[src/rtl/cpu_pkg.sv]
// Shared CPU definitions: datapath width, default reset PC and the fetch entry record.
package cpu_pkg;

  localparam int XLEN = 32;
  localparam logic [XLEN-1:0] RESET_PC_DEF = 32'h0000_0000;

  typedef struct packed {
    logic [XLEN-1:0] pc;
    logic [XLEN-1:0] instr;
  } fetch_entry_t;

endpackage

[src/rtl/fetch_queue_sync_fifo.sv]
// Circular buffer of fetch entries with occupancy count; clr_i empties it in one cycle.
module sync_fifo
  import cpu_pkg::*;
#(
  parameter int DEPTH = 4,
  localparam int AW = $clog2(DEPTH),
  localparam int CW = $clog2(DEPTH + 1)
) (
  input  logic         clk_i,
  input  logic         rst_n_i,
  input  logic         clr_i,
  input  logic         push_i,
  input  logic         pop_i,
  input  fetch_entry_t wdata_i,
  output fetch_entry_t rdata_o,
  output logic [CW-1:0] count_o,
  output logic         full_o,
  output logic         empty_o
);

  fetch_entry_t  mem_r [DEPTH];
  logic [AW-1:0] wr_ptr_r;
  logic [AW-1:0] rd_ptr_r;
  logic [CW-1:0] count_r;

  // Entry storage; contents are never observed while the count is zero.
  always_ff @(posedge clk_i) begin
    if (push_i && !clr_i) begin
      mem_r[wr_ptr_r] <= wdata_i;
    end
  end

  // Pointers wrap naturally because DEPTH is a power of two.
  always_ff @(posedge clk_i or negedge rst_n_i) begin
    if (!rst_n_i) begin
      wr_ptr_r <= '0;
      rd_ptr_r <= '0;
      count_r  <= '0;
    end else if (clr_i) begin
      wr_ptr_r <= '0;
      rd_ptr_r <= '0;
      count_r  <= '0;
    end else begin
      if (push_i) begin
        wr_ptr_r <= wr_ptr_r + AW'(1);
      end
      if (pop_i) begin
        rd_ptr_r <= rd_ptr_r + AW'(1);
      end
      case ({push_i, pop_i})
        2'b10:   count_r <= count_r + CW'(1);
        2'b01:   count_r <= count_r - CW'(1);
        default: count_r <= count_r;
      endcase
    end
  end

  assign rdata_o = mem_r[rd_ptr_r];
  assign count_o = count_r;
  assign full_o  = (count_r == CW'(DEPTH));
  assign empty_o = (count_r == CW'(0));

endmodule

[src/rtl/fetch_queue.sv]
// Instruction fetch queue: fetch PC, redirect flush and decode-side handshake.
// Optional same-cycle bypass of an empty queue when FETCH_QUEUE_BYPASS_EN is defined.
module fetch_queue
  import cpu_pkg::*;
#(
  parameter int DEPTH = 4,
  parameter logic [XLEN-1:0] RESET_PC = RESET_PC_DEF
) (
  input  logic                       clk_i,
  input  logic                       rst_n_i,
  output logic [31:0]                imem_addr_o,
  input  logic [31:0]                imem_instr_i,
  input  logic                       redirect_i,
  input  logic [31:0]                redirect_pc_i,
  input  logic                       deq_ready_i,
  output logic                       deq_valid_o,
  output logic [31:0]                deq_pc_o,
  output logic [31:0]                deq_instr_o,
  output logic [$clog2(DEPTH+1)-1:0] count_o
);

  localparam int CW = $clog2(DEPTH + 1);

  logic [XLEN-1:0] fpc_r;
  fetch_entry_t    fetch_s;
  fetch_entry_t    head_s;
  fetch_entry_t    deq_entry_s;
  logic [CW-1:0]   fifo_count_s;
  logic            fifo_full_s;
  logic            fifo_empty_s;
  logic            bypass_s;
  logic            valid_s;
  logic            hs_s;
  logic            advance_s;
  logic            push_s;
  logic            pop_s;

  assign fetch_s = '{pc: fpc_r, instr: imem_instr_i};

  // Handshake, push/pop and head selection; rst_n_i gating keeps a bypassed head silent in reset.
  always_comb begin
`ifdef FETCH_QUEUE_BYPASS_EN
    bypass_s = fifo_empty_s & ~redirect_i & rst_n_i;
`else
    bypass_s = 1'b0;
`endif
    valid_s   = rst_n_i & ~redirect_i & (~fifo_empty_s | bypass_s);
    hs_s      = valid_s & deq_ready_i;
    advance_s = ~redirect_i & (~fifo_full_s | hs_s);
    push_s    = advance_s & ~(bypass_s & hs_s);
    pop_s     = hs_s & ~fifo_empty_s;
    if (bypass_s) begin
      deq_entry_s = fetch_s;
    end else if (!fifo_empty_s) begin
      deq_entry_s = head_s;
    end else begin
      deq_entry_s = '0;
    end
  end

  // Fetch PC: redirect wins, otherwise step by one word whenever the fetch is consumed.
  always_ff @(posedge clk_i or negedge rst_n_i) begin
    if (!rst_n_i) begin
      fpc_r <= RESET_PC;
    end else if (redirect_i) begin
      fpc_r <= redirect_pc_i;
    end else if (advance_s) begin
      fpc_r <= fpc_r + 32'd4;
    end
  end

  sync_fifo #(
    .DEPTH (DEPTH)
  ) u_fifo (
    .clk_i   (clk_i),
    .rst_n_i (rst_n_i),
    .clr_i   (redirect_i),
    .push_i  (push_s),
    .pop_i   (pop_s),
    .wdata_i (fetch_s),
    .rdata_o (head_s),
    .count_o (fifo_count_s),
    .full_o  (fifo_full_s),
    .empty_o (fifo_empty_s)
  );

  assign imem_addr_o = fpc_r;
  assign deq_valid_o = valid_s;
  assign deq_pc_o    = deq_entry_s.pc;
  assign deq_instr_o = deq_entry_s.instr;
  assign count_o     = fifo_count_s;

endmodule

[config.mk]
export PLATFORM = asap7
export DESIGN_NAME = fetch_queue
export DESIGN_NICKNAME = d
export VERILOG_FILES = /design/src/rtl/cpu_pkg.sv /design/src/rtl/fetch_queue_sync_fifo.sv /design/src/rtl/fetch_queue.sv
export SDC_FILE = /design/constraint.sdc
export NUM_CORES = 1
export LEC_CHECK = 0
export BUFFER_PORTS_ARGS = -buffer_cell BUFx4_ASAP7_75t_R
export CAP_MARGIN = 30
export CORE_ASPECT_RATIO = 1.4
export CORE_UTILIZATION = 45
export CORNER = WC
export CTS_BUF_LIST = BUFx4_ASAP7_75t_R BUFx8_ASAP7_75t_R
export DETAILED_ROUTE_END_ITERATION = 7
export GPL_TIMING_DRIVEN = 0
export PLACE_DENSITY = 0.65
export SLEW_MARGIN = 10
export SYNTH_ARGS = -nofsm -noshare
export SYNTH_HDL_FRONTEND = slang
export SYNTH_SLANG_ARGS = --single-unit
[constraint.sdc]
# times in ps, capacitances in fF
create_clock -name clk_i -period 1020 [get_ports clk_i]
set_clock_uncertainty 10 [all_clocks]
set_input_delay 51 -clock clk_i [delete_from_list [all_inputs] [get_ports clk_i]]
set_output_delay 51 -clock clk_i [all_outputs]
set_load 2 [all_outputs]
# Yosys cells after proc, flatten, opt, wreduce, memory -nomap -nowiden
# Memory sizes are Yosys's and may differ from the RTL's.
# Cells that the tools add are included.
# op_classes
n_addsub	5
n_eq_ne	3
mux	11
bitwise	9
n_reduce_logical	6
# op_table
cell	n
$mux W32	2
$mux W64	1
$add A32 B3 Y32 const B	1
$mux W2	4
$pmux W3 S2	1
$and A1 B1 Y1	5
$add A2 B1 Y2 const B	2
$reduce_bool A2 Y1	2
$add A3 B1 Y3 const B	1
$eq A3 B3 Y1 const B	1
$logic_not A3 Y1	1
$mux W3	1
$not A1 Y1	3
$reduce_bool A3 Y1	1
$sub A3 B1 Y3 const B	1
$eq A2 B1 Y1 const B	1
$eq A2 B2 Y1 const B	1
$mux W1	2
$logic_and A1 B1 Y1	1
$logic_not A1 Y1	1
$or A1 B1 Y1	1
# totals
ff_bits	39
ram_bits	256
wordCells	39
n_memories	1
# memory_table
memory	depth	word_bits	rd	rd_ports_with_merged_regs	wr	line	rtl
u_fifo.mem_r	4	64	1	0	1	fetch_queue_sync_fifo.sv:21	fetch_entry_t mem_r [DEPTH];

# Logic depth before layout (Yosys ltp)
# Gate-level depths: netlist (run 1).
# depth
depth_word	9
ltp_mapped	9
ltp_nobuf	5

# Modules after synthesis
# A second synthesis (run 1) with hierarchy kept.
# hier_totals
cells_unflattened	1674
area_unflattened_um2	212.591
# modules_own_cells
mod	n_inst	cells_each	area_each_um2
sync_fifo	1	1363	174.523
fetch_queue	1	311	38.068

# Least setup slack after synthesis (run 1)
# Ideal clock, no wire load.
# synth_path
path_type	register to register
start	reg fpc_r[13], in the netlist imem_addr_o[13]
end	reg fpc_r[29], in the netlist imem_addr_o[29]
setup_time_ps	13.8
t_arrival_ps	448.2
required_ps	996.2
slack_ps	548.0
stages_incl_launch_ff	7
path_buffers	1
path_cell_list	DFFASRHQNx1 BUFx6f OR4x2 OR3x2 OR3x2 OA21x2 AO222x2
# synth_between
elab_chain_cells	3
# synth_lines
element	line	rtl
from (decl)	fetch_queue.sv:24	logic [XLEN-1:0] fpc_r;
from (signal assigned)	fetch_queue.sv:66	fpc_r <= redirect_pc_i;
from (signal assigned)	fetch_queue.sv:68	fpc_r <= fpc_r + 32'd4;
$add A32 B3 Y32	fetch_queue.sv:68	
$mux W32	fetch_queue.sv:67	end else if (advance_s) begin
$mux W32	fetch_queue.sv:65	end else if (redirect_i) begin
# Every way passes these cells. The select of a mux whose other input is x is not followed.
# A chain may end at the register's enable or synchronous reset.

# Final worst setup path (run 1)
# layout_path
start	reg u_fifo.rd_ptr_r[0]
end	out deq_pc_o[17]
# layout_between
elab_chain_cells	2
# layout_lines
element	line	rtl
from (decl)	fetch_queue_sync_fifo.sv:23	logic [AW-1:0] rd_ptr_r;
from (signal assigned)	fetch_queue_sync_fifo.sv:48	rd_ptr_r <= rd_ptr_r + AW'(1);
$mem_v2 Z4 W64	n/a	
$mux W64	fetch_queue.sv:54	end else if (!fifo_empty_s) begin
to (decl)	fetch_queue.sv:17	output logic [31:0] deq_pc_o,
# Every way passes these cells.

==> results of run 1 <==
==> flip-flops by register name (all words and copies together) (netlist names) <==
signal           flops
u_fifo.mem_r       256
u_fifo.wr_ptr_r      2
u_fifo.rd_ptr_r      2
u_fifo.count_o       3
imem_addr_o         32
==> cells in the mapped netlist (3+ instances only) <==
library cell	instances
AO21x1	147
BUFx2	142
OR3x1	19
XNOR2x2	9
NOR2x1	73
OA211x2	136
OR4x1	14
AND3x1	13
BUFx6f	4
AOI21x1	64
OR5x1	5
DFFASRHQNx1	39
AO22x1	3
OR2x2	9
NAND2x1	201
INVx1	173
BUFx3	5
AND2x2	147
OR4x2	7
OAI21x1	10
AO32x1	4
OA21x2	133
AO221x1	6
DFFHQNx1	256
==> per-stage QoR <==
stage | total power (W) | cells | hold WS, ps | area [sq um]
floorplan | 0.0006805 | 1678 | 12.75 | 210.6
global placement | 0.0007514 | 2033 | 68.34 | 233.1
detailed placement | 0.0007548 | 2033 | 69.34 | 233.1
CTS | 0.0009961 | 2206 | 0.1862 | 251.1
global route | 0.001025 | 2212 | 2.212 | 251.5
finish | 0.0009938 | 2212 | 9.337 | 251.5
==> cell type report <==
class / count / area, sq um
Buffer: 151 / 11.37
Timing Repair Buffer: 281 / 25.43
Clock inverter: 3 / 0.1895
Tie cell: 39 / 1.706
Tap cell: 188 / 5.482
Fill cell: 2489 / 208.9
Clock buffer: 62 / 9.827
Multi-Input combinational cell: 1020 / 100.5
Inverter: 173 / 7.567
Sequential cell: 295 / 89.43
==> metal layers <==
metal / track usage / share of wire / vias up
M4: 0.02709 / 0.093 / 97
M6: 0 / 0 / 0
M1: - / - / 6082
M3: 0.2532 / 0.52 / 864
M5: 0.01876 / 0.020 / 0
M7: 0 / 0 / -
M2: 0.2499 / 0.36 / 8531
==> critical path: stages, from the launching register on <==
cell	delay [ps]
DFFASRHQNx1	80
BUFx2	41
BUFx2	62
BUFx2	79
NAND2x1	22
OA211x2	56
OA21x2	42
BUFx4	43
==> worst min-delay path by stage <==
stage                              startpoint             endpoint  cells past startpoint
after floorplan                       rst_n_i       imem_addr_o[0]                      0
after global placement    u_fifo.mem_r[0][50]  u_fifo.mem_r[0][50]                      1
after detailed placement  u_fifo.mem_r[2][35]  u_fifo.mem_r[2][35]                      1
after CTS                     imem_instr_i[1]   u_fifo.mem_r[2][1]                      3
after global routing        redirect_pc_i[25]      imem_addr_o[25]                      4
final                              redirect_i   u_fifo.wr_ptr_r[0]                      4
==> cells by family after synthesis <==
kind of cell,after synthesis,share of synthesized area
compound gates,512,0.2605
xor+xnor,10,0.007745
buf+inv,324,0.09064
flops,295,0.4280
other cells,1,0.0002093
simple gates,498,0.2129
==> power by group through the flow <==
| stage | sequential [W] | combinational, W | clock, W |
|---|---|---|---|
| after detailed placement | 0.000457 | 0.000298 | 0 |
| final | 0.000448 | 0.000305 | 0.000240 |
| after CTS | 0.000448 | 0.000306 | 0.000242 |
| after global placement | 0.000456 | 0.000296 | 0 |
| after floorplan | 0.000452 | 0.000228 | 0 |
| after global routing | 0.000453 | 0.000322 | 0.000251 |
==> impl_metrics.json, run 1 <==
{
  "start_kind": "flip-flop",
  "wl_m3_um": 2774,
  "finalHoldViolCount": 0,
  "setup_slack_ps": 413.4,
  "fin_crit_sh": 0.5947,
  "area_growth_pct": 20.38,
  "synth-main-ff-cell": "DFFHQNx1",
  "clockBufferDepth": 3,
  "final_cell_mix": "DFFHQNx1 (256), BUFx2 (255), NAND2x1 (201)",
  "synth_cell_types": 39,
  "synth.top_cell.area_share": 0.3572,
  "worstPathRequired_ps": 959,
  "clkPwrFrac": 0.242,
  "vias": 15570,
  "die_w_um": 20.21,
  "tritoncts": "built",
  "cp.arrival_ps": 546,
  "period_needed_ps": 606.6,
  "leakagePower_nw": 3076,
  "cts_buffers": 37,
  "grt_usage": 0.1138,
  "final.setup.tns_ps": 0,
  "grt_pass1_vias": 14540,
  "postCtsHoldBufs": 108,
  "drt_pass1_iterations": 4,
  "drcViolationCount": 0,
  "final_common_cell": "DFFHQNx1",
  "rrSetupSlack_ps": 497,
  "wl_m4_um": 491,
  "slew_headroom": 0.6255,
  "dpl.hpwl_um": 3770,
  "via_per_inst": 7.041,
  "drv_cap": 0,
  "grt_max_degree": 40,
  "finalSetupViolations": 0,
  "core_area_sq_um": 460.5,
  "routedWlPerCell_um": 2.396,
  "ant_nets": 0,
  "avgSynthCellArea_sq_um": 0.1274,
  "fp.dieH_um": 27.50,
  "htreeDepth": 2,
  "portBuffers": 167,
  "num_rows": 94,
  "p_per_area_nw_per_um2": 3951,
  "cts_setup_buffers": 0,
  "internal_power_w": 0.0007135,
  "synth_warnings": 1,
  "crit_start": "u_fifo.rd_ptr_r[0]",
  "m2_length_um": 1926,
  "nNetsFinal": 2066,
  "r2r_cells": 8,
  "synth-async-reset-ratio": 0.1322,
  "worstSetupEndpointType": "output pin",
  "ir_worst_vdd_uv": 1142,
  "drv_slew": 0,
  "finalCoreUtilization": 0.5463,
  "clk_pin_slew_ps": 22,
  "diodes": 0,
  "dieArea_sq_um": 555.8,
  "synth_area_leader_cell": "DFFHQNx1",
  "setup.worst_path.end": "deq_pc_o[17]",
  "timing.rr.start": "u_fifo.count_o[1]",
  "root_buffer": "BUFx8",
  "switchingPower_w": 0.0002773,
  "ys_ff_latch": 295,
  "cp_max_fo": 10,
  "critical_path_class": "flip-flop to output pin",
  "rsz0062_at_grt": "no",
  "drt-total-wl_um": 5299,
  "status": "completed",
  "place_ws_ps": 452.9,
  "seq_power_share": 0.451,
  "cts_sinks": 295,
  "max_clock_freq_mhz": 1649,
  "clk_latency_ps": 115,
  "drive_gt1_frac": 0.4694,
  "timing_worst_slew_pin_value_ps": 119.8,
  "synthTopCellsByArea": "DFFHQNx1 (36%), NAND2x1 (8.4%), OA211x2 (7.6%)",
  "syn_inst": 1640,
  "drt_iter0_drc": 260,
  "hp-class": "input port to flip-flop",
  "ioPinCount": 168,
  "ys_seq_area_frac": 0.4280,
  "gp_congestion": 0.5651,
  "combPwrFrac": 0.307,
  "synthesis.area_sq_um": 209.0,
  "grt_pass1_wl_um": 8005,
  "timing.rr.end": "u_fifo.mem_r[3][36]",
  "switching_share": 0.2790,
  "initial_core_util": 0.4538,
  "grt_overflow": 0
}
Note: power is estimated with default switching activity, not from simulation.
==> run 2: changes to the inputs <==
Clock period 1020 ps to 570 ps, I/O delays scaled along.
==> run 2 against run 1 <==
Compared with the run above:
- first-iteration DRC count grew 4.6%
- combinational power up 81%
- via count increased by 1.5%
- critical path depth unchanged
- power grew 80%
- highest routed layer unchanged
==> impl_metrics.json, run 2 (same netlist as run 1, synthesis figures left out) <==
{
  "slew_headroom": 0.6184,
  "rrSetupSlack_ps": 38,
  "path_buf_inv": 4,
  "num_rows": 94,
  "drive_gt1_frac": 0.4822,
  "cp.arrival_ps": 512,
  "ioPinCount": 168,
  "hold_end": "u_fifo.mem_r[1][16]",
  "placedCellCount": 2033,
  "portBuffers": 167,
  "max_clock_freq_mhz": 1818,
  "routedWlPerCell_um": 2.361,
  "diodes": 0,
  "clockBufferDepth": 3,
  "grt_max_degree": 40,
  "via_per_inst": 6.991,
  "initial_core_util": 0.4538,
  "crit_path_top_delay_cell": "DFFASRHQNx1",
  "regMostFlops": "u_fifo.mem_r",
  "final_cell_mix": "BUFx2 (288), DFFHQNx1 (256), NAND2x1 (201)",
  "vias": 15810,
  "max_stage_delay_ps": 80,
  "final-instance-count-excl-fill": 2262,
  "die_w_um": 20.21,
  "root_buffer": "BUFx8",
  "fp.dieH_um": 27.50,
  "drt_iter0_drc": 272,
  "whs_path_depth": 4,
  "grt_overflow": 0,
  "timing.hold.ws_ps": 4.215,
  "htreeDepth": 2,
  "worstPathRequired_ps": 532,
  "cts_buffers": 37,
  "nNetsFinal": 2116,
  "area_growth_pct": 22.37,
  "timing_worst_slew_pin_value_ps": 122.1,
  "r2r_cells": 7,
  "period_needed_ps": 550.0,
  "path_cells": "BUFx2 -> BUFx4f -> BUFx3 -> NAND2x1 -> OA211x2 -> OA21x2 -> BUFx4",
  "grt_pass1_wl_um": 8079,
  "p_per_area_nw_per_um2": 6978,
  "timing.rr.end": "imem_addr_o[24]",
  "cp_max_fo": 10,
  "core_area_sq_um": 460.5,
  "dieArea_sq_um": 555.8,
  "fillerInstances": 2514,
  "final_common_cell": "BUFx2",
  "dpl.hpwl_um": 3770,
  "start_kind": "flip-flop",
  "grt_pass1_vias": 14750,
  "cts_sinks": 295,
  "leakagePower_nw": 3139,
  "status": "completed",
  "largest_register_ffs": 256,
  "clk_latency_ps": 115,
  "hp-class": "input port to flip-flop",
  "drcViolationCount": 0,
  "critical_path_class": "flip-flop to output pin",
  "ant_nets": 0,
  "gp_congestion": 0.5651,
  "worstSetupEndpointType": "output pin",
  "finalSetupViolations": 0,
  "drv_slew": 0,
  "drt-total-wl_um": 5341,
  "cts_setup_buffers": 0,
  "drv_cap": 0,
  "ir_worst_vdd_uv": 2047,
  "drt_pass1_iterations": 4,
  "fin_crit_sh": 0.9650,
  "tritoncts": "built",
  "critical-path-top-delay-family": "buffers and inverters",
  "worstHoldStart": "imem_instr_i[16]",
  "grt_usage": 0.1147,
  "clk_pin_slew_ps": 22,
  "timing.rr.start": "imem_addr_o[5]",
  "rsz0062_at_grt": "no",
  "finalHoldViolCount": 0
}
run 2: cell types whose count changed in the layout (fill, tap and decap cells not counted):
cell	previous run	this run
BUFx3	5	13
BUFx4f	0	9
BUFx2	255	288
run 2: layout make-up:
type | instances | area, sq um | share of cell area
clock buffer | 62 | 9.827 | 0.03843
timing repair buffer | 331 | 29.07 | 0.1137
tap | 188 | 5.482 | 0.02144
clock inverter | 3 | 0.1895 | 0.0007412
buffer | 151 | 11.88 | 0.04647
sequential | 295 | 89.43 | 0.3498
multi-input combinational | 1020 | 100.5 | 0.3932
tie | 39 | 1.706 | 0.006671
inverter | 173 | 7.567 | 0.02959
run 2: worst max-delay path by stage:
stage | from | cells after the start | endpoint
global route | u_fifo.count_o[1] | 7 | deq_pc_o[20]
global placement | rst_n_i | 8 | u_fifo.mem_r[3][41]
detailed placement | rst_n_i | 8 | u_fifo.mem_r[3][41]
floorplan | imem_addr_o[13] | 6 | imem_addr_o[29]
CTS | u_fifo.rd_ptr_r[0] | 7 | deq_pc_o[17]
finish | u_fifo.rd_ptr_r[0] | 7 | deq_instr_o[17]
run 2: routing by layer:
metal | routed length, um | up-vias | global-route usage | part of all wire
M1 | - | 6182 | - | -
M2 | 1956 | 8696 | 0.2501 | 0.37
M3 | 2823 | 845 | 0.2578 | 0.53
M4 | 463 | 90 | 0.02660 | 0.087
M5 | 97 | 0 | 0.01811 | 0.018
M6 | 0 | 0 | 0 | 0
M7 | 0 | - | 0 | 0
run 2: metrics by stage:
step / setup WS, ps / power, W / utilization / TNS, ps / area, sq um
after detailed placement: 25.39 / 0.001348 / 0.5063 / 0 / 233.1
after global placement: 26.08 / 0.001342 / 0.5063 / 0 / 233.1
after floorplan: 98.04 / 0.001216 / - / 0 / 210.6
after CTS: -2.203 / 0.001786 / 0.5532 / -8.119 / 254.8
final: 19.96 / 0.001784 / 0.5553 / 0 / 255.7
after global routing: 2.171 / 0.001839 / 0.5553 / 0 / 255.7
run 2: tightest hold or removal path: cells and delay by family:
kind                   cells  cell delay (ps)
buffers and inverters      2               63
and+or+nand+nor            1               31
AOI/OAI and AO/OA          1               26
run 2: report_power, final:
part           total, W  switching, W  internal (W)
sequential     0.000801     0.0000795      0.000721
combinational  0.000552      0.000246      0.000304
clock          0.000431      0.000173      0.000257
run 2: repair_timing:
action                                  CTS  global route
endpoints found under the hold margin   202            11
hold buffers                            155             9
endpoints found under the setup margin   63            63
cloned                                    0             0
==> run 3: changes to the inputs <==
--- a/config.mk
+++ b/config.mk
@@ -13,4 +13,6 @@
 export CTS_BUF_LIST = BUFx4_ASAP7_75t_R BUFx8_ASAP7_75t_R
+export CTS_CLUSTER_SIZE = 30
 export DETAILED_ROUTE_END_ITERATION = 7
 export GPL_TIMING_DRIVEN = 0
+export MAX_ROUTING_LAYER = M5
 export PLACE_DENSITY = 0.65
==> constraint.sdc (replaced) <==
# times in ps, capacitances in fF
create_clock -name clk_i -period 570 [get_ports clk_i]
set_clock_uncertainty 10 [all_clocks]
set_input_delay 114 -clock clk_i [delete_from_list [all_inputs] [get_ports clk_i]]
set_output_delay 114 -clock clk_i [all_outputs]
set_load 2 [all_outputs]
==> run 3 against run 2 <==
Compared with the run above:
- the run now ends with setup timing unresolved
- worst setup slack got worse by 45 ps
- global-route usage rose by 3.1 points
- via count fell by 5.0%
- wire length fell by 2.6%
- maximum frequency fell by 7.5%
- critical endpoint is now deq_pc_o[13]
- largest power group unchanged
- highest routed layer unchanged
==> impl_metrics.json, run 3 (same netlist as run 1, synthesis figures left out) <==
{
  "ir_worst_vdd_uv": 2049,
  "fin_crit_sh": 1.043,
  "portBuffers": 167,
  "switching_share": 0.2786,
  "clk_latency_ps": 114,
  "ant_nets": 0,
  "finalHoldViolCount": 0,
  "internal_power_w": 0.001287,
  "core_area_sq_um": 460.5,
  "switchingPower_w": 0.0004983,
  "seq_power_share": 0.448,
  "rsz0062_at_grt": "yes",
  "grt_pass1_wl_um": 7822,
  "max_clock_freq_mhz": 1682,
  "area_growth_pct": 18.83,
  "drv_cap": 0,
  "fillerInstances": 2488,
  "fp.dieH_um": 27.50,
  "combPwrFrac": 0.311,
  "finalCoreUtilization": 0.5392,
  "drive_gt1_frac": 0.4405,
  "setup_slack_ps": -24.58,
  "drt_iter0_drc": 277,
  "dpl.hpwl_um": 3770,
  "critical_path_class": "flip-flop to output pin",
  "routedWlPerCell_um": 2.472,
  "finalSetupViolations": 64,
  "via_per_inst": 7.137,
  "drv_slew": 0,
  "grt_pass1_vias": 14060,
  "cts_sinks": 295,
  "num_rows": 94,
  "cp.arrival_ps": 471,
  "slew_headroom": 0.4473,
  "gp_congestion": 0.6109,
  "status": "finished, violations left",
  "final_cell_mix": "DFFHQNx1 (256), NAND2x1 (199), INVx1 (173)",
  "initial_core_util": 0.4538,
  "placedCellCount": 2033,
  "die_w_um": 20.21,
  "cts_buffers": 37,
  "regMostFlops": "u_fifo.mem_r",
  "root_buffer": "BUFx8",
  "tritoncts": "built",
  "diodes": 0,
  "timing.rr.end": "u_fifo.mem_r[3][37]",
  "timing_worst_slew_pin_value_ps": 176.9,
  "grt_overflow": 0,
  "final_common_cell": "DFFHQNx1",
  "worstSetupEndpointType": "output pin",
  "grt_use_m2": 0.2499,
  "clockBufferDepth": 3,
  "drt_pass1_iterations": 4,
  "p_per_area_nw_per_um2": 7203,
  "final_cell_area_sq_um": 248.3,
  "nNetsFinal": 1958,
  "final-instance-count-excl-fill": 2104,
  "ioPinCount": 168,
  "cp_max_fo": 10,
  "placed_area_sq_um": 233.1,
  "worstPathRequired_ps": 446,
  "largest_register_ffs": 256,
  "clk_pin_slew_ps": 24,
  "grt_use_m4": 0.02351,
  "rrSetupSlack_ps": 33,
  "grt_usage": 0.1454,
  "htreeDepth": 2,
  "period_needed_ps": 594.6,
  "dieArea_sq_um": 555.8,
  "timing.rr.start": "u_fifo.count_o[1]",
  "drt-total-wl_um": 5202,
  "timing.hold.ws_ps": 14.18,
  "hp-class": "input port to async pin",
  "leakagePower_nw": 3131,
  "drcViolationCount": 0,
  "r2r_cells": 8,
  "violations": "setup timing",
  "busiest_layer": "M2",
  "vias": 15020,
  "start_kind": "flip-flop",
  "postCtsHoldBufs": 0,
  "grt_max_degree": 44,
  "use_m3": 0.2452,
  "clkPwrFrac": 0.240
}
==> run 3: cell types whose count changed in the layout (fill, tap and decap cells not counted), sizes merged <==
cell,before,now
BUF,544,386
==> run 3: layout make-up <==
cell class	count	area, sq um	share of cell area
buffer	150	14.97	0.06030
timing repair buffer	174	18.47	0.07439
multi-input combinational	1020	100.7	0.4054
tie	39	1.706	0.006870
clock inverter	3	0.1895	0.0007633
clock buffer	62	9.827	0.03957
tap	188	5.482	0.02208
sequential	295	89.43	0.3602
inverter	173	7.567	0.03047
==> run 3: timing repair <==
action | in CTS | in global routing
endpoints found under the setup margin | 65 | 65
cloned | 2 | 1
setup buffers | 4 | 0
resized for setup | 119 | 26
==> run 3: worst max-delay path by stage <==
stage,startpoint,end,slack (ps),cells after the start
6_report,u_fifo.rd_ptr_r[0],deq_pc_o[13],-25,6
5_1_grt,u_fifo.rd_ptr_r[0],deq_pc_o[11],-40,7
4_1_cts,u_fifo.rd_ptr_r[0],deq_pc_o[11],-28,6
3_5_place_dp,rst_n_i,u_fifo.mem_r[3][41],-60,8
3_3_place_gp,rst_n_i,u_fifo.mem_r[3][41],-60,8
2_1_floorplan,imem_addr_o[13],imem_addr_o[29],98,6
==> run 3: worst max-delay path: stages, from the launching register on <==
cell	delay, ps
DFFASRHQNx1	93
BUFx6f	42
BUFx6f	41
BUFx6f	40
OA211x2	50
OA21x2	37
BUFx4	44
==> run 3: power groups by stage <==
stage | registers (W) | clock network [W] | logic [W]
floorplan | 0.000808 | 0 | 0.000407
global placement | 0.000815 | 0 | 0.000528
detailed placement | 0.000817 | 0 | 0.000532
CTS | 0.000801 | 0.000432 | 0.000555
global route | 0.000809 | 0.000448 | 0.000586
finish | 0.000801 | 0.000430 | 0.000557
==> run 3: per-stage QoR <==
| stage | setup slack, ps | power [W] | TNS, ps |
|---|---|---|---|
| final | -24.58 | 0.001789 | -1235 |
| after global routing | -40.34 | 0.001844 | -2281 |
| after floorplan | 98.04 | 0.001216 | 0 |
| after detailed placement | -60.20 | 0.001348 | -6488 |
| after global placement | -59.51 | 0.001342 | -6067 |
| after CTS | -28.46 | 0.001789 | -1604 |
==> run 3: routing by layer <==
| layer | vias up | share of wire | wire length (um) |
|---|---|---|---|
| M6 | 0 | 0 | 0 |
| M1 | 5866 | - | - |
| M4 | 91 | 0.076 | 394 |
| M3 | 745 | 0.52 | 2708 |
| M5 | 0 | 0.022 | 117 |
| M7 | - | 0 | 0 |
| M2 | 8314 | 0.38 | 1983 |
